## config.mk

```make
export PLATFORM = ihp-sg13g2
export DESIGN_NAME = lane_sum_pipe
export DESIGN_NICKNAME = d
export VERILOG_FILES = /design/src/rtl/lane_sum_pipe.sv
export SDC_FILE = /design/constraint.sdc
export NUM_CORES = 1
export LEC_CHECK = 0
export BUFFER_PORTS_ARGS = -buffer_cell sg13g2_buf_2
export CAP_MARGIN = 20
export CORE_ASPECT_RATIO = 0.8
export CORE_MARGIN = 25
export CORE_UTILIZATION = 60
export DETAILED_ROUTE_END_ITERATION = 12
export PLACE_DENSITY_LB_ADDON = 0.12
export SLEW_MARGIN = 20
export SYNTH_ARGS = -nofsm -noshare
export SYNTH_HDL_FRONTEND = slang
export SYNTH_SLANG_ARGS = --single-unit
export TNS_END_PERCENT = 30
```

## constraint.sdc

```tcl
create_clock -name clk -period 3.25 [get_ports clk]
set_clock_uncertainty 0.2 [all_clocks]
set_input_delay 0.4875 -clock clk [delete_from_list [all_inputs] [get_ports clk]]
set_output_delay 0.4875 -clock clk [all_outputs]
set_load 0.05 [all_outputs]
```

## src/rtl/lane_sum_pipe.sv

```systemverilog
// lane_sum_pipe: 2-stage LANES x W-bit adder with running accumulator, beat counter and zero flag.
// Result 2 cycles after acceptance, 1 beat/cycle, holds under out_ready=0; `LANE_SUM_OVF_EN adds sticky out_ovf.
module lane_sum_pipe #(
   parameter int LANES = 4,
   parameter int W     = 8,
   parameter int AW    = 16,
   parameter int CW    = 8
) (
   input  logic               clk,
   input  logic               rst_n,
   input  logic               in_valid,
   output logic               in_ready,
   input  logic [LANES*W-1:0] in_data,
   input  logic               in_cin,
   input  logic               in_acc,
   input  logic               clr,
   output logic               out_valid,
   input  logic               out_ready,
   output logic [AW-1:0]      out_sum,
   output logic               out_zero,
`ifdef LANE_SUM_OVF_EN
   output logic               out_ovf,
`endif
   output logic [CW-1:0]      out_cnt
);

   localparam int NP = LANES / 2;
   localparam int SW = W + $clog2(LANES);

   logic               s1_valid_q, s1_valid_d;
   logic [NP-1:0][W:0] s1_pair_q, s1_pair_d;
   logic               s1_cin_q, s1_cin_d;
   logic               s1_acc_q, s1_acc_d;

   logic [AW-1:0]      acc_q, acc_d;
   logic [CW-1:0]      cnt_q, cnt_d;

   logic               out_valid_q, out_valid_d;
   logic [AW-1:0]      out_sum_q, out_sum_d;
   logic               out_zero_q, out_zero_d;
   logic [CW-1:0]      out_cnt_q, out_cnt_d;

   logic               s2_ready;
   logic               accept;
   logic               s2_load;
   logic               restart;
   logic [SW-1:0]      beat_sum;
   logic [AW-1:0]      beat_ext;
   logic [AW-1:0]      acc_add;

`ifdef LANE_SUM_OVF_EN
   logic               ovf_q, ovf_d;
   logic               out_ovf_q, out_ovf_d;
   logic               acc_carry;
`endif

   // Handshake: in_ready never looks at in_valid.
   always_comb begin
      s2_ready = !out_valid_q || out_ready;
      in_ready = !s1_valid_q || s2_ready;
      accept   = in_valid && in_ready;
      s2_load  = s1_valid_q && s2_ready;
   end

   always_comb begin
      s1_valid_d = s1_valid_q;
      s1_pair_d  = s1_pair_q;
      s1_cin_d   = s1_cin_q;
      s1_acc_d   = s1_acc_q;
      if (s2_load) begin
         s1_valid_d = 1'b0;
      end
      if (accept) begin
         s1_valid_d = 1'b1;
         s1_cin_d   = in_cin;
         s1_acc_d   = in_acc;
         for (int k = 0; k < NP; k++) begin
            s1_pair_d[k] = {1'b0, in_data[(2*k)*W +: W]} + {1'b0, in_data[(2*k+1)*W +: W]};
         end
      end
   end

   always_comb begin
      beat_sum = SW'(s1_cin_q);
      for (int k = 0; k < NP; k++) begin
         beat_sum = beat_sum + SW'(s1_pair_q[k]);
      end
      beat_ext = AW'(beat_sum);
      // A clr landing on the same edge as a beat turns that beat into a restart.
      restart  = !s1_acc_q || clr;
`ifdef LANE_SUM_OVF_EN
      {acc_carry, acc_add} = {1'b0, acc_q} + {1'b0, beat_ext};
`else
      acc_add = acc_q + beat_ext;
`endif
   end

   always_comb begin
      acc_d = acc_q;
      cnt_d = cnt_q;
`ifdef LANE_SUM_OVF_EN
      ovf_d = ovf_q;
`endif
      if (s2_load) begin
         if (restart) begin
            acc_d = beat_ext;
            cnt_d = CW'(1);
`ifdef LANE_SUM_OVF_EN
            ovf_d = 1'b0;
`endif
         end else begin
            acc_d = acc_add;
            cnt_d = (cnt_q == {CW{1'b1}}) ? cnt_q : cnt_q + CW'(1);
`ifdef LANE_SUM_OVF_EN
            ovf_d = ovf_q | acc_carry;
`endif
         end
      end else if (clr) begin
         acc_d = '0;
         cnt_d = '0;
`ifdef LANE_SUM_OVF_EN
         ovf_d = 1'b0;
`endif
      end
   end

   // Output register only moves when a new beat lands, so a stalled result stays put even across clr.
   always_comb begin
      out_valid_d = out_valid_q;
      out_sum_d   = out_sum_q;
      out_zero_d  = out_zero_q;
      out_cnt_d   = out_cnt_q;
`ifdef LANE_SUM_OVF_EN
      out_ovf_d   = out_ovf_q;
`endif
      if (s2_load) begin
         out_valid_d = 1'b1;
         out_sum_d   = acc_d;
         out_zero_d  = (acc_d == '0);
         out_cnt_d   = cnt_d;
`ifdef LANE_SUM_OVF_EN
         out_ovf_d   = ovf_d;
`endif
      end else if (out_ready) begin
         out_valid_d = 1'b0;
      end
   end

   always_ff @(posedge clk or negedge rst_n) begin
      if (!rst_n) begin
         s1_valid_q  <= 1'b0;
         s1_pair_q   <= '0;
         s1_cin_q    <= 1'b0;
         s1_acc_q    <= 1'b0;
         acc_q       <= '0;
         cnt_q       <= '0;
         out_valid_q <= 1'b0;
         out_sum_q   <= '0;
         out_zero_q  <= 1'b0;
         out_cnt_q   <= '0;
`ifdef LANE_SUM_OVF_EN
         ovf_q       <= 1'b0;
         out_ovf_q   <= 1'b0;
`endif
      end else begin
         s1_valid_q  <= s1_valid_d;
         s1_pair_q   <= s1_pair_d;
         s1_cin_q    <= s1_cin_d;
         s1_acc_q    <= s1_acc_d;
         acc_q       <= acc_d;
         cnt_q       <= cnt_d;
         out_valid_q <= out_valid_d;
         out_sum_q   <= out_sum_d;
         out_zero_q  <= out_zero_d;
         out_cnt_q   <= out_cnt_d;
`ifdef LANE_SUM_OVF_EN
         ovf_q       <= ovf_d;
         out_ovf_q   <= out_ovf_d;
`endif
      end
   end

   always_comb begin
      out_valid = out_valid_q;
      out_sum   = out_sum_q;
      out_zero  = out_zero_q;
      out_cnt   = out_cnt_q;
`ifdef LANE_SUM_OVF_EN
      out_ovf   = out_ovf_q;
`endif
   end

endmodule

```

**After elaboration in Yosys (flattened, before gate mapping)**

Index checks and enable logic that the tools add are counted.

- Input port bits: 39
- Register bits: 71

- Reduce and logical (&&, ||, !) cells: 11
- Add/sub/neg operators: 6
- Multiplexer cells: 11
- Equal/unequal tests: 1

Operator list:

| kind | number |
|---|---|
| $mux 16 | 3 |
| $mux 8 | 4 |
| $add 8x8->9 | 2 |
| $add 16x10->16 | 1 |
| $logic_not 16->1 | 1 |
| $add 1x9->10 | 1 |
| $add 10x9->10 | 1 |
| $add 8x1->8 const B | 1 |
| $eq 8x8->1 const B | 1 |
| $mux 1 | 4 |
| $reduce_bool 2->1 | 2 |
| $logic_not 1->1 | 3 |
| $logic_or 1x1->1 | 3 |
| $logic_and 1x1->1 | 2 |

**Longest topological paths before layout**

Gate-level depths: netlist (run 1).

- Depth after elaboration: 6
- Depth in mapped cells: 16
- Mapped depth without buffers: 13

**Least setup slack after synthesis (run 1)**

No wires, ideal clock.

- Path type: reg2reg
- Start point: register s1_pair_q[10] in the netlist's numbering
- End point: register out_zero_q (netlist: out_zero)
- Arrival: 2,161 ps
- Path buffers: 1
- Data required time: 2,923 ps
- Library setup time: 127 ps
- Cell stages (with the launch flop): 15
- Path slack: 762 ps
- Cells stage by stage: dfrbpq_1 > buf_16 > a22oi_1 > a21oi_2 > xnor2_1 > and2_2 > o21ai_1 > and4_1 > nor3_1 > o21ai_1 > mux4_1 > nand3b_1 > or2_1 > or4_1 > o21ai_1

- Word-level cells in the longest chain between the ends: 5

RTL lines:

| what | line | RTL |
|---|---|---|
| start, declared | 31 | `logic [NP-1:0][W:0] s1_pair_q, s1_pair_d;` |
| start signal, assigned | 167 | `s1_pair_q <= s1_pair_d;` |
| $add 10x9->10 (*) | 86 | `beat_sum = beat_sum + SW'(s1_pair_q[k]);` |
| $add 16x10->16 | 94 | `acc_add = acc_q + beat_ext;` |
| $mux 16 (*) | 105 | `if (restart) begin` |
| $mux 16 (*) | 104 | `if (s2_load) begin` |
| named net acc_d[6] | 35 | `logic [AW-1:0] acc_q, acc_d;` |
| $logic_not 16->1 (*) | 139 | `out_zero_d = (acc_d == '0);` |
| end signal, assigned | 174 | `out_zero_q <= out_zero_d;` |
| end, declared | 40 | `logic out_zero_q, out_zero_d;` |

The timed path passes the listed nets; every way through them passes the cells marked *.
A chain may end at the register's enable or synchronous reset.

**Worst setup path in the final report (run 1)**

- Start point: register s1_cin_q
- End point: register out_zero_q (netlist: out_zero)

- Word-level cells in the longest chain between the ends: 6

RTL lines:

| what | line | RTL |
|---|---|---|
| start, declared | 32 | `logic s1_cin_q, s1_cin_d;` |
| start signal, assigned | 168 | `s1_cin_q <= s1_cin_d;` |
| $add 1x9->10 (*) | 86 |  |
| $add 10x9->10 (*) | 86 |  |
| $add 16x10->16 | 94 |  |
| $mux 16 (*) | 105 |  |
| $mux 16 (*) | 104 |  |
| named net acc_d[9] | 35 |  |
| $logic_not 16->1 (*) | 139 |  |

Marked as above.

==> results_dict.tcl, run 1 <==
set metrics [dict create \
    status "finished with violations" \
    violations "max-fanout violations" \
    drc 0 \
    cts_tree "done" \
    ys.flop_type "dfrbpq_1" \
    end_kind "flip-flop" \
    vdd_ir_drop_max_mv 10.9 \
    synth.avg_cell_area_sq_um 13.9 \
    use_metal2_pct 21.9 \
    final_nets 819 \
    fmax_ghz 0.321 \
    period_share_pct 96.0 \
    dp_worst_setup_slack_ns 0.152 \
    synth_cell_type_count 36 \
    cp.required_ns 3.21 \
    clock_latency_ns 0.30 \
    critical-path-top-delay-family "compound AO/OA/AOI/OAI gates" \
    drive_above_1_share_pct 11.7 \
    rr_worst_depth 14 \
    num_io_pins 66 \
    drv_fanout 1 \
    crit_chain "o21ai_1, buf_1, a21o_1, mux2_1, nor4_1, o21ai_1, and4_1, a221oi_1, o21ai_1, a22oi_1, mux2_1, or2_1, or4_1, o21ai_1" \
    r2r_slack_ns 0.13 \
    worst_slew_pin_slew_ns 0.331 \
    dieWidth_um 190 \
    netlist_top_cells_area "dfrbpq_1 (37%), o21ai_1 (8.9%), xnor2_1 (7.3%), nand2_1 (6.4%), a21o_1 (4.6%)" \
    min-delay-path-class "flip-flop to flip-flop" \
    htree_levels 4 \
    timing.rr.start "s1_cin_q" \
    clock_sinks 71 \
    fp.coreArea_sq_um 15300 \
    area_delta_synth_final_pct 15.5 \
    fin_crit_ns 3.12 \
    multi_input_area_sq_um 5330 \
    fp.dieArea_sq_um 30800 \
    r2r-end "out_zero" \
    leakage_nw 344 \
    cts_resized 0 \
    die_h_um 162 \
    grt_max_degree 17 \
    slew_headroom_pct 86.8 \
    metal3_usage_pct 13.0 \
    stdcell_area_sq_um 10900 \
    yosysTopAreaCell "dfrbpq_1" \
    cts_max_path_buffers 2 \
    fin_util_pct 71.2 \
    wirelength_mm 19.3 \
    slowest_stage "o21ai_1" \
    synth_seq_cells 71 \
    yosysMostFrequentCell "o21ai_1" \
    grt_pass1_vias 4928 \
    grt_overflow 0 \
    synth_top_area_share_pct 37.0 \
    ys_seq_area_share_pct 37.0 \
    clk_pin_slew_ns 0.03 \
    cts_buffers 17 \
    drv_cap 0 \
    ant_nets 0 \
    hold_viol 0 \
    worst_ep_arrival_time_ns 3.08 \
    start_kind "flip-flop" \
    dr.pass1.iters 6 \
    grt_usage_pct 8.51 \
    rows 29 \
    critPathLaunch "s1_cin_q" \
    syn-cell-area_sq_um 9410 \
    critPathKind "flip-flop to flip-flop" \
    timing.final.max_slew_violations 0 \
    slowest_delay_ns 0.29 \
    path_depth 14 \
    place_area_sq_um 9930 \
    dp_hpwl_mm 14.6 \
    place_congestion 0.509 \
    pwr_density_cell_nw_per_um2 372 \
    io_buffers 65 \
    top_usage_layer "Metal2" \
    vias_per_cell 6.50 \
    finalSetupViolCount 0 \
    syn_inst 677 \
    wl_per_cell_um 24.6 \
    grt_use_metal4_pct 0.204 \
    diodes 0 \
    grt_pass1_wl_mm 30.9 \
    crit_path_max_fanout 7 \
    critical_path.endpoint "out_zero" \
    crit_top_cell "o21ai_1" \
    cts-root-buf "buf_8" \
    antenna_found_initial 0 \
    num_tap_cells 0 \
    vias 5112 \
    layout.area.seq_sq_um 3480 \
    synth_commonest_cells "o21ai_1 (92), nand2_1 (83), dfrbpq_1 (71)" \
    n_fill_cell 730 \
    ys_warn_count 1 \
    cp_num_buf_inv 1 \
    syn-num-nets 716 \
    worst_slack_ns 0.131 \
    drt_iter0_drc 337 \
    min_path_cells 2 \
    initial_core_util_pct 61.6 \
]
==> area by class of cell <==
class / instances / share of cell area, %
Timing Repair Buffer: 130 / 9.87
Clock inverter: 9 / 0.451
Sequential cell: 71 / 32.0
Inverter: 33 / 1.65
Multi-Input combinational cell: 527 / 49.1
Clock buffer: 17 / 6.90
==> cell families (layout without fill, tap and decap cells) <==
| group | after synthesis | in the layout | share of synthesized area, % |
|---|---|---|---|
| compound gates | 196 | 196 | 21.3 |
| buf+inv | 79 | 189 | 6.33 |
| simple gates | 254 | 254 | 22.9 |
| flops | 71 | 71 | 37.0 |
| xor+xnor | 67 | 67 | 10.3 |
| mux | 10 | 10 | 2.14 |
==> through the flow <==
stage,hold slack [ns],TNS (ns),cells,power [mW]
after floorplan,0.0710,0,677,2.60
final,0.0835,0,787,4.04
after global routing,0.100,-0.0712,787,4.24
after detailed placement,0.0760,0,744,2.91
after CTS,0.0839,0,770,3.98
after global placement,0.0731,0,744,2.85
==> where the power goes <==
group	total, mW	internal (mW)	switching (mW)
clock	1.05	0.744	0.309
combinational	1.47	0.571	0.902
sequential	1.51	1.41	0.101
==> cells in the final DEF, fill, tap and decap left out, drive strengths merged, types with 19 or more instances in the layout <==
master / n
buf: 147
xor2: 20
inv: 42
o21ai: 92
nand3: 24
dfrbpq: 71
nand2: 84
xnor2: 47
a21o: 34
nor2: 53
nor3: 20
a22oi: 19
a21oi: 42
==> what timing repair did <==
action | 4_1_cts | 5_1_grt
setup endpoints to repair | 0 | 13
setup buffers | 0 | 17
hold buffers | 0 | 0
==> state kept, by name (all words and copies together), names as in the netlist <==
register	count
s1_acc_q	1
s1_pair_q	18
acc_q	16
s1_valid_q	1
out_zero	1
out_valid	1
cnt_q	8
s1_cin_q	1
out_cnt	8
out_sum	16
==> worst min path at each step <==
stage,start,to,slack [ns]
2_1_floorplan,cnt_q[6],cnt_q[6],0.07
3_3_place_gp,out_sum[3],out_sum[3],0.07
3_5_place_dp,out_cnt[7],out_cnt[7],0.08
4_1_cts,out_cnt[7],out_cnt[7],0.08
5_1_grt,out_sum[1],out_sum[1],0.10
6_report,out_sum[1],out_sum[1],0.08
==> routing by layer <==
layer	vias up	routed length, um	part of all wire (%)
Metal3	192	8210	42
Metal1	2589	-	-
Metal2	2325	10100	52
Metal4	6	933	4.8
Metal5	-	41	0.21
==> tightest hold or removal path: stages, from the launching register on <==
cell and delay (ns):
dfrbpq_1 0.17, nand2_1 0.03, o21ai_1 0.04
Power figures use the tool's default switching activity.
==> inputs of run 2 (changes only) <==
--- a/config.mk
+++ b/config.mk
@@ -10,8 +10,9 @@
 export CORE_ASPECT_RATIO = 0.8
 export CORE_MARGIN = 25
 export CORE_UTILIZATION = 60
+export CTS_BUF_LIST = sg13g2_buf_8
 export DETAILED_ROUTE_END_ITERATION = 12
-export PLACE_DENSITY_LB_ADDON = 0.12
+export PLACE_DENSITY = 0.83
 export SLEW_MARGIN = 20
 export SYNTH_ARGS = -nofsm -noshare
 export SYNTH_HDL_FRONTEND = slang
==> results_dict.tcl, run 2 (synthesis results as in run 1) <==
set metrics [dict create \
    crit_path_max_fanout 8 \
    final_cell_mix "o21ai_1 (92), nand2_1 (83), dfrbpq_1 (71), buf_2 (68), nor2_1 (52)" \
    slew_headroom_pct 84.8 \
    grt_usage_pct 8.19 \
    finalSetupViolCount 0 \
    dp_hpwl_mm 14.8 \
    n_fill_cell 750 \
    critPathKind "flip-flop to flip-flop" \
    stdcell_area_sq_um 10400 \
    die_h_um 162 \
    cts_tree "done" \
    drt_iter0_drc 344 \
    grt_max_degree 17 \
    top_usage_layer "Metal2" \
    violations "max-fanout violations" \
    layout_commonest_cell "o21ai_1" \
    wirelength_mm 18.8 \
    end_kind "flip-flop" \
    grt_overflow 0 \
    fin_crit_ns 3.05 \
    drv_fanout 1 \
    vias 5024 \
    vdd_ir_drop_max_mv 5.99 \
    cts_buffers 17 \
    start_kind "flip-flop" \
    place_area_sq_um 9910 \
    cts-root-buf "buf_8" \
    io_buffers 65 \
    fp.dieArea_sq_um 30800 \
    critPathLaunch "s1_pair_q[9]" \
    clock_sinks 71 \
    timing.rr.start "s1_pair_q[9]" \
    worst_ep_arrival_time_ns 2.95 \
    ant_nets 0 \
    num_io_pins 66 \
    area_delta_synth_final_pct 10.5 \
    regMostFlops "s1_pair_q" \
    wl_metal3_mm 7.91 \
    antenna_found_initial 0 \
    r2r-end "out_zero" \
    wl_per_cell_um 24.3 \
    grt_pass1_vias 4860 \
    fp.coreArea_sq_um 15300 \
    critical_path.endpoint "out_zero" \
    grt_pass1_wl_mm 30.1 \
    timing.final.max_slew_violations 0 \
    dr.pass1.iters 5 \
    rows 29 \
    route.metal4.wl_um 874 \
    min-delay-path-class "flip-flop to flip-flop" \
    largest_reg_flops 18 \
    dieWidth_um 190 \
    final_nets 803 \
    drive_above_1_share_pct 11.9 \
    leakage_nw 365 \
    vias_per_cell 6.52 \
    grt_use_metal4_pct 0.0583 \
    htree_levels 4 \
    r2r_slack_ns 0.20 \
    rr_worst_depth 13 \
    drc 0 \
    worst_slew_pin_slew_ns 0.380 \
    use_metal2_pct 21.8 \
    pwr_density_cell_nw_per_um2 344 \
    hold_viol 0 \
    cts_resized 0 \
    clock_latency_ns 0.23 \
    diodes 0 \
    wl_metal2_mm 9.98 \
    place_congestion 0.504 \
    fmax_ghz 0.328 \
    period_share_pct 93.9 \
    fin_util_pct 68.1 \
    hold_buffers 0 \
    cts_setup_buffers 0 \
    cp.required_ns 3.15 \
    status "finished with violations" \
    num_tap_cells 0 \
    drv_cap 0 \
    initial_core_util_pct 61.6 \
    metal3_usage_pct 12.1 \
    cts_max_path_buffers 2 \
    clk_pin_slew_ns 0.03 \
]
run 2: cell types whose count changed in the layout (fill, tap and decap cells not counted):
cell / before / now
buf_16: 16 / 0
buf_8: 1 / 17
buf_1: 62 / 46
buf_2: 67 / 68
buf_4: 1 / 0
run 2: worst min-delay path by stage:
| stage | startpoint | endpoint | cells past startpoint |
|---|---|---|---|
| 5_1_grt | out_cnt[6] | out_cnt[6] | 2 |
| 2_1_floorplan | cnt_q[6] | cnt_q[6] | 2 |
| 3_3_place_gp | out_sum[9] | out_sum[9] | 2 |
| 3_5_place_dp | out_sum[9] | out_sum[9] | 2 |
| 4_1_cts | out_sum[10] | out_sum[10] | 2 |
| 6_report | out_sum[1] | out_sum[1] | 2 |
run 2: final cells by class:
type	instances	area (sq um)	share of cell area, %
Multi-Input combinational cell	527	5330	51.3
Sequential cell	71	3480	33.5
Timing Repair Buffer	114	951	9.15
Clock buffer	17	401	3.86
Inverter	33	180	1.73
Clock inverter	9	49.0	0.471
run 2: per-stage QoR:
step	cells	worst slack, ns	hold WS, ns	power [mW]	setup TNS, ns
finish	771	0.197	0.0820	3.57	0
global route	771	-0.00819	0.102	3.76	-0.00819
CTS	767	0.147	0.0862	3.54	0
detailed placement	741	0.156	0.0765	2.89	0
global placement	741	0.325	0.0734	2.83	0
floorplan	677	0.762	0.0710	2.60	0
run 2: power breakdown:
part	internal [mW]	switching, mW	total, mW
combinational	0.547	0.868	1.42
sequential	1.41	0.104	1.52
clock	0.388	0.249	0.637
total	2.35	1.22	3.57
run 2: critical path: stages (launching register included):
cell and delay, ns:
dfrbpq_1 0.21, o21ai_1 0.29, nand3_1 0.21, a22oi_1 0.15, o21ai_1 0.23, o21ai_1 0.25
nand4_1 0.30, a21o_1 0.20, o21ai_1 0.22, a21oi_1 0.13, mux2_1 0.17, nand4_1 0.11
or4_1 0.19, o21ai_1 0.08
run 2: per-layer routing:
metal | share of wire, % | up-vias
Metal3 | 42 | 179
Metal1 | - | 2561
Metal2 | 53 | 2284
Metal5 | 0 | -
Metal4 | 4.7 | 0
==> inputs of run 3 (changes only) <==
--- a/config.mk
+++ b/config.mk
@@ -5,14 +5,15 @@
 export SDC_FILE = /design/constraint.sdc
 export NUM_CORES = 1
 export LEC_CHECK = 0
+export ABC_AREA = 1
 export BUFFER_PORTS_ARGS = -buffer_cell sg13g2_buf_2
 export CAP_MARGIN = 20
 export CORE_ASPECT_RATIO = 0.8
 export CORE_MARGIN = 25
-export CORE_UTILIZATION = 60
+export CORE_UTILIZATION = 40
 export CTS_BUF_LIST = sg13g2_buf_8
 export DETAILED_ROUTE_END_ITERATION = 12
-export PLACE_DENSITY = 0.83
+export PLACE_DENSITY = 0.6
 export SLEW_MARGIN = 20
 export SYNTH_ARGS = -nofsm -noshare
 export SYNTH_HDL_FRONTEND = slang
==> results_dict.tcl, run 3 <==
set metrics [dict create \
    slowest_stage "dfrbpq_1" \
    synth_compound_area_share_pct 14.0 \
    synth_seq_cells 71 \
    die_h_um 172 \
    vias 3389 \
    period_share_pct 82.2 \
    n_fill_cell 1080 \
    place_congestion 0.477 \
    syn_inst 506 \
    num_io_pins 66 \
    regMostFlops "s1_pair_q" \
    cts_tree "done" \
    initial_core_util_pct 41.8 \
    cp.required_ns 3.16 \
    status "finished with violations" \
    timing.final.max_slew_violations 0 \
    dr.pass1.iters 4 \
    wl_metal2_mm 7.66 \
    finalSetupViolCount 0 \
    cts_max_path_buffers 2 \
    slowest_delay_ns 0.20 \
    synthMuxAreaShare_pct 0.245 \
    fp.dieArea_sq_um 34700 \
    dp_hpwl_mm 11.0 \
    cts_buffers 17 \
    htree_levels 4 \
    drive_above_1_share_pct 19.4 \
    fmax_ghz 0.374 \
    violations "max-fanout violations" \
    grt_max_degree 17 \
    grt_pass1_wl_mm 22.3 \
    power.total_mw 3.16 \
    min_path_cells 2 \
    cts_setup_buffers 0 \
    synth_commonest_cells "dfrbpq_1 (71), inv_1 (68), nand2_1 (68)" \
    wirelength_mm 13.8 \
    synth_top_area_share_pct 47.0 \
    timing.rr.start "s1_pair_q[0]" \
    r2r_slack_ns 0.58 \
    grt_usage_pct 5.56 \
    worst_slack_ns 0.579 \
    grt_pass1_vias 3607 \
    hold_viol 0 \
    rsz0062_at_grt "no" \
    rr_worst_depth 25 \
    num_tap_cells 0 \
    cp_num_buf_inv 0 \
    cts-root-buf "buf_8" \
    critical-path-top-delay-family "simple AND/OR/NAND/NOR gates" \
    drc 0 \
    fin_crit_ns 2.67 \
    syn-cell-area_sq_um 7400 \
    worst_ep_arrival_time_ns 2.58 \
    route.metal4.wl_um 113 \
    antenna_found_initial 0 \
    clk_pin_slew_ns 0.03 \
    start_kind "flip-flop" \
    crit_top_cell "nand2_2" \
    yosysMostFrequentCell "dfrbpq_1" \
    cts_resized 0 \
    synth_cell_type_count 27 \
    largest_reg_flops 18 \
    pwr_density_cell_nw_per_um2 370 \
    diodes 0 \
    syn-num-nets 545 \
    min-delay-path-class "flip-flop to flip-flop" \
    wl_metal3_mm 6.00 \
    drv_cap 0 \
    final_nets 644 \
    ant_nets 0 \
    crit_path_max_fanout 5 \
    path_depth 25 \
    netlist_top_cells_area "dfrbpq_1 (47%), nand2_1 (6.7%), o21ai_1 (6.3%), xor2_1 (5.7%), a21oi_1 (5.5%)" \
    synth.avg_cell_area_sq_um 14.6 \
    ys_warn_count 1 \
    dp_worst_setup_slack_ns 0.583 \
    end_kind "flip-flop" \
    grt_overflow 0 \
    setup_tns_ns 0 \
    critPathKind "flip-flop to flip-flop" \
    multi_input_area_sq_um 3470 \
    yosysTopAreaCell "dfrbpq_1" \
    min_from "out_cnt[0]" \
    rows 31 \
    wl_per_cell_um 22.5 \
    synthSimpleGateAreaFrac_pct 22.3 \
    drv_fanout 1 \
    drt_iter0_drc 141 \
    synth_xor_area_share_pct 10.4 \
    r2r-end "out_zero" \
    io_buffers 65 \
    clock_sinks 71 \
    vdd_ir_drop_max_mv 2.97 \
    area_delta_synth_final_pct 15.4 \
    layout_commonest_cell "inv_1" \
    clock_latency_ns 0.23 \
    fin_util_pct 48.2 \
    worst_slew_pin_slew_ns 0.251 \
    synth_comb_area_leader "simple AND/OR/NAND/NOR gates" \
    dieWidth_um 202 \
    vias_per_cell 5.54 \
    layout.area.seq_sq_um 3480 \
    fp.coreArea_sq_um 17700 \
    ys.flop_type "dfrbpq_1" \
    hold_buffers 0 \
    ys_seq_area_share_pct 47.0 \
    slew_headroom_pct 90.0 \
    leakage_nw 614 \
    whs_endpoint "out_cnt[0]" \
    final_cell_mix "inv_1 (77), dfrbpq_1 (71), nand2_1 (68), buf_2 (65), o21ai_1 (51)" \
]
-- run 3: worst max path at each step --
stage	from	end	slack [ns]
finish	s1_pair_q[0]	out_zero	0.58
global route	s1_pair_q[0]	out_zero	0.25
CTS	s1_pair_q[0]	out_zero	0.57
detailed placement	s1_pair_q[9]	out_zero	0.58
global placement	s1_cin_q	out_zero	0.58
floorplan	s1_cin_q	out_zero	0.89
-- run 3: per-layer routing --
metal   part of all wire, %  track usage, %
Metal2                   56            14.2
Metal3                   44            8.69
Metal4                 0.82               0
Metal5                    0               0
-- run 3: final cells by class --
type	count	area share [%]
Inverter	68	4.33
Timing Repair Buffer	90	9.03
Multi-Input combinational cell	357	40.6
Clock buffer	17	4.70
Clock inverter	9	0.574
Sequential cell	71	40.7
-- run 3: worst register-to-register path, stage by stage, from the launching register on --
cell      delay, ns
dfrbpq_1       0.20
nor2_2         0.06
o21ai_1        0.18
nand2_2        0.09
nand2_2        0.05
nand2_2        0.05
nand2_2        0.05
nand2_2        0.05
nand2_2        0.04
xor2_1         0.18
nor2_2         0.07
o21ai_1        0.16
nand2_2        0.08
nand2_2        0.05
nand2_2        0.05
nand2_2        0.05
nand2_2        0.05
nand2_2        0.04
nand2_2        0.06
nand3_1        0.10
nand4_1        0.20
nand3_1        0.14
o21ai_1        0.13
nor3_2         0.11
nand3_1        0.08
nand2_1        0.04
-- run 3: per-stage QoR --
step | hold slack, ns | area, sq um | std cells
after CTS | 0.100 | 8540 | 612
after global routing | 0.120 | 8540 | 612
after detailed placement | 0.0909 | 8090 | 586
after global placement | 0.0893 | 8090 | 586
final | 0.0975 | 8540 | 612
after floorplan | 0.0853 | 7400 | 506
-- run 3: cells by family (layout without fill, tap and decap cells) --
family                 after synthesis  after routing
multiplexers                         1              1
XOR/XNOR                            53             53
buffers and inverters               78            184
AO/OA/AOI/OAI                      109            109
AND/OR/NAND/NOR                    194            194
flip-flops                          71             71
-- run 3: where the power goes --
group	total, mW	switching, mW	internal (mW)
clock	0.642	0.253	0.388
combinational	1.01	0.632	0.382
sequential	1.50	0.0796	1.42
total	3.16	0.965	2.19
